$ cat src/rtl/cordic_arb_pkg.sv
// Shared types and defaults for the CORDIC share arbiter.
// Holds the FSM state type, the default operand width and iteration count, and a
// helper that sizes requester index signals. The helper returns at least 1 so that
// a single-requester build still has legal vector widths.
package cordic_arb_pkg;

   typedef enum logic [1:0] {
      StIdle,
      StLoad,
      StIter,
      StResp
   } state_e;

   localparam int unsigned DefDw   = 16;
   localparam int unsigned DefIter = 16;

   function automatic int unsigned idx_width(input int unsigned n);
      return (n > 1) ? $clog2(n) : 1;
   endfunction

endpackage

$ cat src/rtl/rr_pick.sv
// Combinational round-robin selector.
// Scans the request vector starting at lane ptr and wrapping, and reports the first
// lane found.
// Ports:
//   req        requests, one bit per lane
//   ptr        lane with the highest priority this cycle
//   winner     one-hot winning lane (all zero when found is low)
//   winner_idx binary index of the winning lane
//   found      at least one request is pending
module rr_pick
   import cordic_arb_pkg::*;
#(
   parameter int unsigned NREQ = 4,
   parameter int unsigned PW   = idx_width(NREQ)
) (
   input  logic [NREQ-1:0] req,
   input  logic [PW-1:0]   ptr,
   output logic [NREQ-1:0] winner,
   output logic [PW-1:0]   winner_idx,
   output logic            found
);

   always_comb begin
      int unsigned k;
      winner     = '0;
      winner_idx = '0;
      found      = 1'b0;
      k          = 0;
      for (int unsigned i = 0; i < NREQ; i++) begin
         k = (32'(ptr) + i) % NREQ;
         if (!found && ((req & (NREQ'(1) << k)) != '0)) begin
            found      = 1'b1;
            winner     = NREQ'(1) << k;
            winner_idx = PW'(k);
         end
      end
   end

endmodule

$ cat src/rtl/cordic_share_arbiter.sv
// Round-robin arbiter that time-shares one iterative CORDIC unit between NREQ
// requesters.
// Each operation runs LOAD (grant pulse, operands registered, cu_start),
// then ITER micro-rotations, then RESP (result pulse to the owner). RESP arbitrates
// directly into the next LOAD, so back-to-back operations take ITER+2 cycles.
// Optional feature: define CORDIC_ARB_LOCK_EN to add the lock port. When lock[w] is
// high during RESP, the round-robin pointer stays on w so that lane can chain
// operations.
// Ports:
//   clk, rst_n        clock and asynchronous active-low reset
//   req               per-lane operation request, held until gnt
//   lock              per-lane ownership retention (CORDIC_ARB_LOCK_EN only)
//   op_x, op_z        packed operands, lane k at [k*DW +: DW]
//   gnt               one-hot grant pulse (LOAD)
//   rsp_valid         one-hot result pulse (RESP)
//   rsp_data          result for the owner, held until the next result
//   cu_start          load pulse to the CORDIC unit
//   cu_x, cu_z        registered operands to the CORDIC unit
//   cu_en, cu_iter    micro-rotation enable and index
//   cu_y              CORDIC unit result
//   busy              high whenever the FSM is not idle
module cordic_share_arbiter
   import cordic_arb_pkg::*;
#(
   parameter int unsigned NREQ = 4,
   parameter int unsigned DW   = DefDw,
   parameter int unsigned ITER = DefIter,
   parameter int unsigned IW   = $clog2(ITER)
) (
   input  logic                 clk,
   input  logic                 rst_n,
   input  logic [NREQ-1:0]      req,
`ifdef CORDIC_ARB_LOCK_EN
   input  logic [NREQ-1:0]      lock,
`endif
   input  logic [NREQ*DW-1:0]   op_x,
   input  logic [NREQ*DW-1:0]   op_z,
   output logic [NREQ-1:0]      gnt,
   output logic [NREQ-1:0]      rsp_valid,
   output logic [DW-1:0]        rsp_data,
   output logic                 cu_start,
   output logic [DW-1:0]        cu_x,
   output logic [DW-1:0]        cu_z,
   output logic                 cu_en,
   output logic [IW-1:0]        cu_iter,
   input  logic [DW-1:0]        cu_y,
   output logic                 busy
);

   localparam int unsigned PW = idx_width(NREQ);

   state_e          state;
   logic [PW-1:0]   ptr;
   logic [PW-1:0]   w_idx;
   logic [NREQ-1:0] w_oh;

   logic [NREQ-1:0] lock_eff;
   logic [PW-1:0]   resp_ptr;
   logic [PW-1:0]   ptr_eff;
   logic [NREQ-1:0] pick_oh;
   logic [PW-1:0]   pick_idx;
   logic            pick_found;
   logic [DW-1:0]   pick_x;
   logic [DW-1:0]   pick_z;

`ifdef CORDIC_ARB_LOCK_EN
   assign lock_eff = lock;
`else
   assign lock_eff = '0;
`endif

   // The pointer update for the finishing operation must already apply to the
   // arbitration done in RESP, otherwise the same lane would win twice in a row.
   always_comb begin
      resp_ptr = (w_idx == PW'(NREQ - 1)) ? '0 : w_idx + PW'(1);
      if ((lock_eff & w_oh) != '0) begin
         resp_ptr = w_idx;
      end
      ptr_eff = (state == StResp) ? resp_ptr : ptr;
   end

   rr_pick #(
      .NREQ (NREQ),
      .PW   (PW)
   ) u_rr_pick (
      .req        (req),
      .ptr        (ptr_eff),
      .winner     (pick_oh),
      .winner_idx (pick_idx),
      .found      (pick_found)
   );

   assign pick_x = DW'(op_x >> (32'(pick_idx) * DW));
   assign pick_z = DW'(op_z >> (32'(pick_idx) * DW));

   assign busy = (state != StIdle);

   always_ff @(posedge clk or negedge rst_n) begin
      if (!rst_n) begin
         state     <= StIdle;
         ptr       <= '0;
         w_idx     <= '0;
         w_oh      <= '0;
         gnt       <= '0;
         rsp_valid <= '0;
         rsp_data  <= '0;
         cu_start  <= 1'b0;
         cu_x      <= '0;
         cu_z      <= '0;
         cu_en     <= 1'b0;
         cu_iter   <= '0;
      end else begin
         // Pulse outputs default low; only their owning transition raises them.
         gnt       <= '0;
         rsp_valid <= '0;
         cu_start  <= 1'b0;
         unique case (state)
            StIdle, StResp: begin
               if (state == StResp) begin
                  ptr <= resp_ptr;
               end
               if (pick_found) begin
                  state    <= StLoad;
                  gnt      <= pick_oh;
                  cu_start <= 1'b1;
                  w_oh     <= pick_oh;
                  w_idx    <= pick_idx;
                  cu_x     <= pick_x;
                  cu_z     <= pick_z;
               end else begin
                  state <= StIdle;
               end
            end
            StLoad: begin
               state   <= StIter;
               cu_en   <= 1'b1;
               cu_iter <= '0;
            end
            StIter: begin
               if (cu_iter == IW'(ITER - 1)) begin
                  state     <= StResp;
                  cu_en     <= 1'b0;
                  cu_iter   <= '0;
                  rsp_valid <= w_oh;
                  rsp_data  <= cu_y;
               end else begin
                  cu_iter <= cu_iter + IW'(1);
               end
            end
            default: begin
               state <= StIdle;
            end
         endcase
      end
   end

endmodule

$ cat config.mk
export PLATFORM = asap7
export DESIGN_NAME = cordic_share_arbiter
export DESIGN_NICKNAME = d
export VERILOG_FILES = /design/src/rtl/cordic_arb_pkg.sv /design/src/rtl/rr_pick.sv /design/src/rtl/cordic_share_arbiter.sv
export SDC_FILE = /design/constraint.sdc
export NUM_CORES = 1
export LEC_CHECK = 0
export ABC_AREA = 1
export BUFFER_PORTS_ARGS = -buffer_cell BUFx4_ASAP7_75t_R
export CAP_MARGIN = 25
export CORE_MARGIN = 1
export CORE_UTILIZATION = 40
export CORNER = TC
export CTS_BUF_LIST = BUFx4_ASAP7_75t_R BUFx8_ASAP7_75t_R
export CTS_CLUSTER_SIZE = 28
export DETAILED_ROUTE_END_ITERATION = 16
export GPL_ROUTABILITY_DRIVEN = 0
export HOLD_SLACK_MARGIN = 2.0
export MAX_ROUTING_LAYER = M5
export PLACE_DENSITY = 0.66
export SLEW_MARGIN = 20
export SYNTH_ARGS = -nofsm -noshare
export SYNTH_HDL_FRONTEND = slang
export SYNTH_SLANG_ARGS = --single-unit
$ cat constraint.sdc
# times in ps, capacitances in fF
create_clock -name clk -period 1310 [get_ports clk]
set_clock_uncertainty 5 [all_clocks]
set_input_delay 262 -clock clk [delete_from_list [all_inputs] [get_ports clk]]
set_output_delay 262 -clock clk [all_outputs]
set_load 2 [all_outputs]
; ---- Yosys cells after proc, flatten, opt, wreduce, memory -nomap -nowiden
; Cells that the tools add are included.
[word_totals]
regBits = 72
input_bits = 150
out_inout_bits = 63
word_cells = 77
[classes]
add_sub_neg = 5
eq_ne = 6
shifts = 6
mux = 27
bitwise_logic = 4
reduce_logical = 17
[op_table]
columns = operator, n
row1 = $shr 64x6->16, 2
row2 = $mux 4, 9
row3 = $and 4x4->4, 4
row4 = $reduce_bool 4->1, 4
row5 = $shl 1x2->4 const A, 4
row6 = $mux 2, 7
row7 = $mux 1, 8
row8 = $pmux 4 s2, 1
row9 = $eq 2x2->1 const B, 3
row10 = $pmux 2 s3, 1
row11 = $reduce_and 2->1, 3
row12 = $add 2x1->2 const B, 2
row13 = $add 2x2->2 const B, 2
row14 = $add 4x1->4 const B, 1
row15 = $eq 4x4->1 const B, 1
row16 = $reduce_bool 2->1, 2
row17 = $logic_and 1x1->1, 3
row18 = $logic_not 1->1, 3
row19 = $eq 2x1->1 const B, 1
row20 = $logic_not 2->1, 1
row21 = $ne 2x2->1 const B, 1
row22 = $pmux 1 s2, 1
row23 = $reduce_or 2->1, 1

; ---- Logic depth before layout (Yosys ltp)
; Gate-level depths: netlist (run 1).
[logic_depth]
ltp_word = 18
depth_mapped = 17
ltp_nobuf = 14

; ---- Cells and area by module
; Synthesis (run 1) repeated with hierarchy kept, for this count alone.
[unflattened]
hier_cells = 648
area_unflattened_um2 = 81.706
[modules_own_cells]
columns = mod, n_inst, cells_each, area_per_inst_um2, seq_area_each_um2
row1 = cordic_share_arbiter, 1, 567, 72.900, 27.294
row2 = rr_pick, 1, 81, 8.806, 0.000

; ---- Least setup slack after synthesis (run 1)
; Ideal clock, no wire load.
[synth_path]
path_kind = input to register
start = input req[3]
end = register cu_x[12]
arrival_ps = 519.9
setup_slack_ps = 761.1
path_stages = 13
path_buffers = 1
path_cell_list = INVx1 -> NOR3x1 -> NOR2x1 -> NAND2x2 -> NAND2x1 -> OAI21x1 -> NOR2x2 -> NAND2x2 -> INVx3 -> BUFx3 -> NAND2x1 -> AOI21x1 -> AOI21x1
[synth_via]
elab_chain_cells = 13
[synth_lines]
columns = element, line
row1 = from (decl), cordic_share_arbiter.sv:32  ; input logic [NREQ-1:0] req,
row2 = $and 4x4->4, rr_pick.sv:31  ; if (!found && ((req & (NREQ'(1) << k)) != '0)) begin
row3 = $reduce_bool 4->1, rr_pick.sv:31
row4 = $mux 1, rr_pick.sv:31
row5 = $logic_not 1->1, rr_pick.sv:31
row6 = $logic_and 1x1->1, rr_pick.sv:31
row7 = $mux 1, rr_pick.sv:31
row8 = $logic_not 1->1, rr_pick.sv:31
row9 = $logic_and 1x1->1, rr_pick.sv:31
row10 = $mux 1, rr_pick.sv:31
row11 = $logic_not 1->1, rr_pick.sv:31
row12 = $logic_and 1x1->1, rr_pick.sv:31
row13 = $mux 2 / $mux 1 (equally long branches), rr_pick.sv:31
row14 = $shr 64x6->16 / $reduce_and 2->1 (equally long branches), -
row15 = to (signal assigned), cordic_share_arbiter.sv:128  ; cu_x <= pick_x;
row16 = to (decl), cordic_share_arbiter.sv:42  ; output logic [DW-1:0] cu_x,
; Parallel ways exist; a longest one is shown, timed or not.
; A chain may end at the register's enable or synchronous reset.

; ---- Worst setup path in the final report (run 1)
[layout_path]
start = register state[1]
end = register cu_x[14]
[layout_via]
elab_chain_cells = 16
[layout_lines]
columns = element, line
row1 = from (decl), cordic_share_arbiter.sv:52  ; state_e state;
row2 = from (signal assigned), cordic_share_arbiter.sv:100  ; state <= StIdle;
row3 = from (signal assigned), cordic_share_arbiter.sv:123  ; state <= StLoad;
row4 = from (signal assigned), cordic_share_arbiter.sv:131  ; state <= StIdle;
row5 = "parallel branches: the longest is 16 deep, another holds $add 2x1->2", -
; Parallel ways; which one is timed is not known.

==> impl_results.md, run 1 <==
* Final setup fails at 0
* Antenna Violating Nets Remaining at 0
* Synth area leaders: DFFASRHQNx1, AOI21x1, NOR2x1, INVx1, NAND2x1
* Ratio of cells with drive above 1 in the final layout at 30.9%
* Synthesized flop and latch total at just over 70
* Max Fclk at 1370 MHz
* Full die area at 279 um^2
* Rows at 54
* Setup TNS Final at 0 ps
* Gr usage total at 11.1%
* Clk root buf: BUFx4
* Post-CTS setup buffers at 0
* Hold Crit Class: flop to flop
* Largest net degree at the start of global routing at 73
* Syn Inst Count at around 690
* Detailed placement HPWL at 1.47 mm
* Synth unique cells at 39
* RSZ-0062 raised after global routing: false
* Final hold violation count at 0
* Max-cap check violation count at 0
* Final WL at 1.91 mm
* GRT overflow at 0
* Worst Path Required at 1350 ps
* Die width at between 15 and 20 um
* Avg WL per Cell at 1.81 um
* Clock tree buffer depth at 2
* Rel. slew slack at 21.1%
* Final Cycle Share at 55.7%
* Post_cts resized at 0
* Critical Path Start Type: flop
* Yosys top cell area share at 31.5%
* Count leader, synth: INVx1
* Synth cell count leaders: INVx1, AOI21x1, NOR2x1
* Maximum fanout along the worst path at 42
* N_diodes at 0
* Die Ht at between 15 and 20 um
* Mapped Avg Cell Area at 0.125 um^2
* Setup Crit Path Kind: flop to flop
* 1st-iter DRT viols at 84
* Drt pass-1 iters at 3
* I/O Buffers at 212
* Hold buffers post-CTS at 0
* Core area at roughly 210 um^2
* Status: complete, no violations
* First-pass GRT wire length at 3.10 mm
* Worst-Skew Late Latency at 62 ps
* Synth area leader: DFFASRHQNx1
* Fillers at approximately 1200
* Initial core utilization at 40.6%
* Area grow syn2layout at 28.8%
* Period minus WS final at 730 ps
* Slew Limit Fails at 0
* Synth Cell Area at ~87 um^2
* Worst-path clk slew at ~23 ps
* Yosys warnings at 1
* Worst EP arrival at between 700 and 800 ps
* # DRC at 0
* Vias in the first global route at 6193
* Area of the multi-input gates at 48.6 um^2
* Via count at 6431
* CTS Buf Count at 9
* Drt via density at 6.10
* Predominant post-synthesis flop cell: DFFASRHQNx1
* Worst Setup End Kind: flop
* Register Area at around 27 um^2
* Total Nets Final at between 1000 and 1500
* Ys async rst share at 100%
* TritonCTS Sinks at 72
* Seq/Total Area, Yosys at 31.5%
* Worst Max-Slew Pin Slew at 253 ps
* CTS tree: done
* IO Pins at 213
* CTS H-Tree Depth at 3
layout make-up:
type,instances,area share (%)
Multi-Input combinational cell,441,43.6
Sequential cell,72,24.5
Timing Repair Buffer,216,19.7
Inverter,131,5.22
Tap cell,108,2.82
Tie cell,72,2.82
Clock buffer,12,1.16
Clock inverter,3,0.196
sequential cells by signal, indices dropped and copies added (netlist names):
register and flops:
cu_en 1, cu_z 16, w_idx 2, w_oh 4, rsp_data 16, rsp_valid 4
cu_iter 4, cu_start 1, ptr 2, cu_x 16, state 2, gnt 4
worst paths after layout:
| path | start | to | slack (ps) | depth (start not counted) |
|---|---|---|---|---|
| setup reg to reg | state[1] | cu_x[14] | 580 | 14 |
| setup / recovery | state[1] | cu_x[14] | 580 | 14 |
| max in group asynchronous | rst_n | cu_iter[2] | 1015 | 1 |
| min in group asynchronous | rst_n | cu_z[8] | 203 | 1 |
| hold / removal | w_oh[1] | rsp_valid[1] | 52 | 1 |
| hold reg to reg | w_oh[1] | rsp_valid[1] | 52 | 1 |
critical path, stage by stage (launching register included):
cell and delay [ps]:
DFFASRHQNx1 98, INVx2 22, NAND2x2 24, OAI21x1 62, NAND3x1 59, NAND2x1 17
NOR2x1 27, NAND2x1 27, OAI21x1 30, NOR2x2 80, NAND2x2 81, INVx3 71
NAND2x1 48, NAND3x2 17, NAND2x2 15
stage by stage:
step | setup WS [ps] | area [um^2] | hold WS [ps] | instances | utilization [%]
final | 580 | 112 | 52.3 | 1055 | 52.3
after global routing | 548 | 112 | 55.3 | 1055 | 52.3
after CTS | 584 | 112 | 52.7 | 1055 | 52.3
after detailed placement | 526 | 110 | 53.3 | 1040 | 51.6
after global placement | 531 | 110 | 53.9 | 1040 | 51.6
after floorplan | 761 | 89.7 | 51.6 | 762 | -
cell usage in the layout (no fill, tap or decap), types with 15 or more instances in the layout:
master / n
AND3x1: 36
DFFASRHQNx1: 72
OAI21x1: 27
INVx1: 126
BUFx4: 223
NAND2x1: 53
AOI21x1: 102
NOR2x1: 91
NAND2x2: 15
AO21x1: 39
TIEHIx1: 72
cell families (layout without fill, tap and decap cells):
family,after synthesis,after routing,share of synthesized area [%]
and+or+nand+nor,262,262,33.0
DFF,72,72,31.5
buffers and inverters,177,362,12.3
xor gates and xnor gates,2,2,0.404
AOI/OAI and AO/OA,177,177,22.8
other,1,72,0.0505
metal layers:
| layer | vias up | GRT usage (%) | wire [um] |
|---|---|---|---|
| M7 | - | - | 0 |
| M6 | 0 | - | 0 |
| M5 | 0 | 4.38 | 147 |
| M4 | 129 | 4.57 | 234 |
| M3 | 378 | 14.4 | 802 |
| M2 | 3343 | 19.2 | 727 |
| M1 | 2581 | - | - |
Power of run 1 is left out: the tool's default activity adds up to more than one toggle a clock period on the data nets, which glitch-free logic cannot reach.
==> inputs of run 2 (changes only) <==
--- a/config.mk
+++ b/config.mk
@@ -17,7 +17,7 @@
 export GPL_ROUTABILITY_DRIVEN = 0
 export HOLD_SLACK_MARGIN = 2.0
 export MAX_ROUTING_LAYER = M5
-export PLACE_DENSITY = 0.66
+export PLACE_DENSITY = 0.68
 export SLEW_MARGIN = 20
 export SYNTH_ARGS = -nofsm -noshare
 export SYNTH_HDL_FRONTEND = slang
==> constraint.sdc (replaced) <==
# times in ps, capacitances in fF
create_clock -name clk -period 640 [get_ports clk]
set_clock_uncertainty 5 [all_clocks]
set_input_delay 128 -clock clk [delete_from_list [all_inputs] [get_ports clk]]
set_output_delay 128 -clock clk [all_outputs]
set_load 2 [all_outputs]
==> run 2 against run 1 <==
  * Flip-flop and latch count stayed put
  * Non-clock buffer count is 4 higher
  * Cell count is 0.47% higher
  * Worst hold slack worse by 2.9 ps
  * Critical path depth stayed put
  * Wire length is 3.2% higher
  * Sequential share of layout area is 0.28 points lower
  * Utilization is 0.59 points higher
  * Cell area is 1.1% higher
  * Via count is 1.7% higher
  * Clock-buffer cell count is 3 lower
  * Critical path type unchanged
  * Critical endpoint is now cu_x[6]
==> impl_results.md, run 2 (synthesis results as in run 1) <==
* Status: complete, no violations (unchanged)
* Setup Crit Path Kind: flop to flop (unchanged)
* Total Nets Final at 1097 (was 1093)
* Slew Limit Fails at 0 (unchanged)
* Final setup fails at 0 (unchanged)
* Max-cap check violation count at 0 (unchanged)
* Die width at 16.7 um (unchanged)
* 1st-iter DRT viols at 139 (was 84)
* Die Ht at 16.7 um (unchanged)
* GRT overflow at 0 (unchanged)
* Fillers at 1166 (was 1219)
* Area of the multi-input gates at 48.6 um^2 (unchanged)
* Drt via density at 6.17 (was 6.10)
* Period minus WS final at 599 ps (was 730 ps)
* TritonCTS Sinks at 72 (unchanged)
* Rows at 54 (unchanged)
* Max Fclk at 1670 MHz (was 1370 MHz)
* Core area at 213 um^2 (unchanged)
* Hold buffers post-CTS at 0 (unchanged)
* IO Pins at 213 (unchanged)
* Final hold violation count at 0 (unchanged)
* Drt pass-1 iters at 4 (was 3)
* Hold wc startpoint: w_oh[3] (was w_oh[1])
* Hold path endpoint: rsp_valid[3] (was rsp_valid[1])
* Rel. slew slack at 33.5% (was 21.1%)
* Detailed placement HPWL at 1.50 mm (was 1.47 mm)
* Avg WL per Cell at 1.86 um (was 1.81 um)
* # DRC at 0 (unchanged)
* Via count at 6541 (was 6431)
* Bufs and invs on worst path at 2 (unchanged)
* Slowest CP cell: DFFASRHQNx1 (unchanged)
* I/O Buffers at 212 (unchanged)
* Gr usage total at 11.4% (was 11.1%)
* Worst Max-Slew Pin Slew at 213 ps (was 253 ps)
* Final WL at 1.97 mm (was 1.91 mm)
* R2r startpoint: state[1] (unchanged)
* Post_cts resized at 0 (unchanged)
* Register Area at 27.3 um^2 (unchanged)
* Worst-path clk slew at 26 ps (was 23 ps)
* Final Cycle Share at 93.6% (was 55.7%)
* Post-CTS setup buffers at 0 (unchanged)
* Crit-path cells: INVx2 -> NAND2x2 -> OAI21x1 -> NAND2x1 -> NOR2x1 -> NOR2x1 -> NAND2x1 -> NOR3x2 -> NAND3x2 -> BUFx10 -> AOI21x1 -> NOR2x1 -> AOI21x1 -> AOI21x1 (was INVx2 -> NAND2x2 -> OAI21x1 -> NAND3x1 -> NAND2x1 -> NOR2x1 -> NAND2x1 -> OAI21x1 -> NOR2x2 -> NAND2x2 -> INVx3 -> NAND2x1 -> NAND3x2 -> NAND2x2)
* Initial core utilization at 40.6% (unchanged)
* Reg2reg end: cu_x[6] (was cu_x[14])
* Maximum fanout along the worst path at 83 (was 42)
* R2R setup slack at 41 ps (was 580 ps)
* Most frequent cells in the layout: BUFx4, INVx1, AOI21x1 (unchanged)
* CP peak stage delay at 98 ps (about the same)
* Hold Path Stages at 1 (unchanged)
* Crit path max-delay family: simple AND/OR/NAND/NOR gates (unchanged)
* Worst-Skew Late Latency at 66 ps (was 62 ps)
* Vias in the first global route at 6308 (was 6193)
* Clock tree buffer depth at 2 (unchanged)
* Setup TNS Final at 0 ps (unchanged)
* Worst Setup End Kind: flop (unchanged)
* Util after Layout at 52.9% (was 52.3%)
* Area grow syn2layout at 30.3% (was 28.8%)
* Critical Path Start Type: flop (unchanged)
* RSZ-0062 raised after global routing: false (unchanged)
* First-pass GRT wire length at 3.17 mm (was 3.10 mm)
* CTS tree: done (unchanged)
* Antenna Violating Nets Remaining at 0 (unchanged)
* Largest net degree at the start of global routing at 84 (was 73)
* CTS Buf Count at 9 (unchanged)
* Hold Crit Class: flop to flop (unchanged)
* Full die area at 279 um^2 (unchanged)
* Commonest non-fill, non-tap cell in the layout: BUFx4 (unchanged)
* Worst Path Required at 682 ps (was 1350 ps)
* FF-to-FF path depth at 14 (unchanged)
* Ratio of cells with drive above 1 in the final layout at 31.3% (was 30.9%)
* N_diodes at 0 (unchanged)
* CTS H-Tree Depth at 3 (unchanged)
* Worst EP arrival at 641 ps (was 770 ps)
* Regs by FF count: cu_x (16), cu_z (16), rsp_data (16) (unchanged)
* Clk root buf: BUFx4 (unchanged)
==> run 2: cell count changes in the layout (fill, tap and decap cells not counted), sizes merged <==
cell,change
INV,+3
CKINVDC,+1
BUF,+1
==> run 2: per-stage QoR <==
stage | area (um^2) | hold slack, ps | cells | setup slack (ps)
2_1_floorplan | 89.7 | 51.6 | 762 | 207
3_3_place_gp | 111 | 52.8 | 1043 | 52.7
3_5_place_dp | 111 | 53.4 | 1043 | 47.6
4_1_cts | 112 | 49.3 | 1059 | 43.3
5_1_grt | 113 | 51.1 | 1060 | 16.1
6_report | 113 | 49.3 | 1060 | 41.1
==> run 2: worst max-delay path by stage <==
stage,start,to,slack (ps),depth (start not counted)
after floorplan,state[1],cu_x[10],207,15
after CTS,state[1],cu_x[14],43,14
after global placement,state[1],cu_x[2],53,14
final,state[1],cu_x[6],41,14
after detailed placement,state[1],cu_x[3],48,14
after global routing,state[1],cu_x[3],16,14
==> run 2: per-layer routing <==
metal	global-route usage [%]	vias to the layer above	wire length (um)
M7	-	-	0
M3	15.4	402	860
M6	-	0	0
M5	4.22	0	134
M1	-	2590	-
M4	3.96	127	219
M2	19.7	3422	759
==> run 2: area by class of cell <==
| class | count | area share (%) |
|---|---|---|
| clock inverter | 7 | 0.776 |
| multi-input combinational | 441 | 43.1 |
| sequential | 72 | 24.2 |
| inverter | 131 | 5.16 |
| timing repair buffer | 220 | 20.4 |
| tap | 108 | 2.79 |
| clock buffer | 9 | 0.814 |
| tie | 72 | 2.79 |
Power of run 2 is left out for the same reason.
==> inputs of run 3 (changes only) <==
--- a/config.mk
+++ b/config.mk
@@ -17,8 +17,10 @@
 export GPL_ROUTABILITY_DRIVEN = 0
 export HOLD_SLACK_MARGIN = 2.0
 export MAX_ROUTING_LAYER = M5
-export PLACE_DENSITY = 0.68
+export PLACE_DENSITY = 0.69
 export SLEW_MARGIN = 20
 export SYNTH_ARGS = -nofsm -noshare
 export SYNTH_HDL_FRONTEND = slang
+export SYNTH_HIERARCHICAL = 1
+export SYNTH_MINIMUM_KEEP_SIZE = 0
 export SYNTH_SLANG_ARGS = --single-unit
==> run 3 against run 2 <==
  * Cell area down 4.3%
  * Sequential share of layout area up 1.1 points
  * Non-clock buffer count unchanged
  * Flip-flop and latch count unchanged
  * Cell count down 4.1%
  * Largest cell class unchanged
  * Highest routed layer unchanged
==> impl_results.md, run 3 <==
* Drt pass-1 iters at 4 (unchanged)
* Setup TNS Final at 0 ps (unchanged)
* Crit-path cells: INVx1 -> NAND2x1 -> NAND2x1 -> OA21x2 -> NOR2x2 -> NAND2x2 -> NAND2x2 -> NOR2x2 -> NAND2x2 -> NOR2x2 -> NAND3x1 -> NAND2x1 -> BUFx3 -> OAI21x1 -> NOR2x1 -> NOR2x1 -> AOI21x1 (was INVx2 -> NAND2x2 -> OAI21x1 -> NAND2x1 -> NOR2x1 -> NOR2x1 -> NAND2x1 -> NOR3x2 -> NAND3x2 -> BUFx10 -> AOI21x1 -> NOR2x1 -> AOI21x1 -> AOI21x1)
* Clk root buf: BUFx4 (unchanged)
* Clock tree buffer depth at 2 (unchanged)
* Worst Max-Slew Pin Slew at 188 ps (was 213 ps)
* Slew Limit Fails at 0 (unchanged)
* Slowest CP cell: DFFASRHQNx1 (unchanged)
* DRT M2 WL at 678 um (was 759 um)
* GRT overflow at 0 (unchanged)
* IO Pins at 213 (unchanged)
* Synth area leader: DFFASRHQNx1 (unchanged)
* Gr usage total at 11.2% (was 11.4%)
* Max-cap check violation count at 0 (unchanged)
* M3 wire len at 776 um (was 860 um)
* Ratio of cells with drive above 1 in the final layout at 29.5% (was 31.3%)
* 1st-iter DRT viols at 87 (was 139)
* Yosys warnings at 33 (was 1)
* RSZ-0062 raised after global routing: false (unchanged)
* FF-to-FF path depth at 17 (was 14)
* Hold buffers post-CTS at 0 (unchanged)
* Mapped Avg Cell Area at 0.126 um^2 (was 0.125 um^2)
* Detailed placement HPWL at 1.41 mm (was 1.50 mm)
* Hold wc startpoint: w_oh[1] (was w_oh[3])
* Predominant post-synthesis flop cell: DFFASRHQNx1 (unchanged)
* Full die area at 265 um^2 (was 279 um^2)
* I/O Buffers at 212 (unchanged)
* Avg WL per Cell at 1.80 um (was 1.86 um)
* Worst Setup End Kind: flop (unchanged)
* Vias in the first global route at 5854 (was 6308)
* Post_cts resized at 0 (unchanged)
* Rows at 52 (was 54)
* CTS H-Tree Depth at 3 (unchanged)
* Final WL at 1.83 mm (was 1.97 mm)
* Regs by FF count: cu_x (16), cu_z (16), rsp_data (16) (unchanged)
* Reg2reg end: cu_z[13] (was cu_x[6])
* Hold path endpoint: w_oh[1] (was rsp_valid[3])
* Count leader, synth: NOR2x1 (was INVx1)
* Worst Path Required at 679 ps (was 682 ps)
* Final Cycle Share at 93.8% (was 93.6%)
* Area grow syn2layout at 32.1% (was 30.3%)
* Synth unique cells at 31 (was 39)
* M4 wire length at 247 um (was 219 um)
* Worst EP arrival at 639 ps (was 641 ps)
* Synth area leaders: DFFASRHQNx1, NOR2x1, OAI21x1, AOI21x1, INVx1 (was DFFASRHQNx1, AOI21x1, NOR2x1, INVx1, NAND2x1)
* Synthesized flop and latch total at 72 (unchanged)
* CP peak stage delay at 87 ps (was 98 ps)
* Max Fclk at 1670 MHz (about the same)
* Initial core utilization at 40.8% (was 40.6%)
* Total Nets Final at 1058 (was 1097)
* Rel. slew slack at 41.1% (was 33.5%)
* CTS Buf Count at 9 (unchanged)
* Antenna Violating Nets Remaining at 0 (unchanged)
* Status: complete, no violations (unchanged)
* Most frequent cells in the layout: BUFx4, NOR2x1, OAI21x1 (was BUFx4, INVx1, AOI21x1)
* Commonest non-fill, non-tap cell in the layout: BUFx4 (unchanged)
* Maximum fanout along the worst path at 33 (was 83)
* Seq/Total Area, Yosys at 33.4% (was 31.5%)
* CTS tree: done (unchanged)
* Hold Crit Class: flop to flop (unchanged)
* Worst-Skew Late Latency at 64 ps (was 66 ps)
* Hold Path Stages at 1 (unchanged)
* Worst-path clk slew at 23 ps (was 26 ps)
* TritonCTS Sinks at 72 (unchanged)
* R2R setup slack at 40 ps (was 41 ps)
* # DRC at 0 (unchanged)
* Core area at 200 um^2 (was 213 um^2)
* Synth Cell Area at 81.7 um^2 (was 86.6 um^2)
* Largest net degree at the start of global routing at 73 (was 84)
* Drt via density at 5.91 (was 6.17)
* Via count at 6007 (was 6541)
* Post-CTS setup buffers at 0 (unchanged)
* Syn Inst Count at 648 (was 691)
* Setup Crit Path Kind: flop to flop (unchanged)
* Die width at 16.3 um (was 16.7 um)
* Synth cell count leaders: NOR2x1, OAI21x1, INVx1 (was INVx1, AOI21x1, NOR2x1)
* Die Ht at 16.3 um (was 16.7 um)
* N_diodes at 0 (unchanged)
* Ys async rst share at 100% (unchanged)
* R2r startpoint: state[1] (unchanged)
* Yosys top cell area share at 33.4% (was 31.5%)
* Final setup fails at 0 (unchanged)
* Final hold violation count at 0 (unchanged)
* First-pass GRT wire length at 2.92 mm (was 3.17 mm)
* Period minus WS final at 600 ps (was 599 ps)
* Critical Path Start Type: flop (unchanged)
-- run 3: logic make-up (layout without fill, tap and decap cells) --
family	count (synthesis)	in the layout	share of synthesized area, %
compound gates	185	185	26.4
xor+xnor	4	4	0.785
buf+inv	143	337	10.5
flops	72	72	33.4
other cells	1	72	0.0535
simple gates	243	243	28.9
-- run 3: worst max-delay path by stage --
stage / startpoint / end / slack [ps] / cells past startpoint
after floorplan: state[0] / cu_z[14] / 129 / 20
after global placement: state[1] / cu_x[9] / 56 / 17
after CTS: state[1] / cu_x[9] / 49 / 17
after global routing: state[1] / cu_x[1] / 16 / 17
after detailed placement: state[1] / cu_x[9] / 50 / 17
final: state[1] / cu_z[13] / 40 / 17
-- run 3: critical path, delay by kind of cell, from the launching register on --
kind	cells	cell delay, ps
AO/OA/AOI/OAI	3	94
buffers and inverters	2	101
flip-flops	1	87
AND/OR/NAND/NOR	12	264
-- run 3: area by class of cell --
type | count | area [um^2]
fill | 1103 | 92.2
sequential | 72 | 27.3
clock buffer | 10 | 1.02
tap | 104 | 3.03
tie | 72 | 3.15
inverter | 101 | 4.56
multi-input combinational | 432 | 45.8
clock inverter | 6 | 0.423
timing repair buffer | 220 | 22.7
-- run 3: stage by stage --
step	setup slack [ps]	std cells	cell area, um^2	hold slack, ps	util, %
6_report	39.9	1017	108	52.7	53.9
5_1_grt	15.8	1017	108	53.1	53.9
4_1_cts	48.8	1017	108	52.4	53.9
3_5_place_dp	49.9	1001	106	53.1	53.2
3_3_place_gp	55.6	1001	106	51.6	53.2
2_1_floorplan	129	719	84.8	49.8	-
-- run 3: layer usage --
layer	up-vias	part of all wire [%]	track usage, %
M1	2467	-	-
M2	3078	37	18.2
M3	359	42	15.3
M4	103	13	5.43
M5	0	7.1	3.75
M6	0	0	-
M7	-	0	-
Power of run 3 is left out for the same reason.
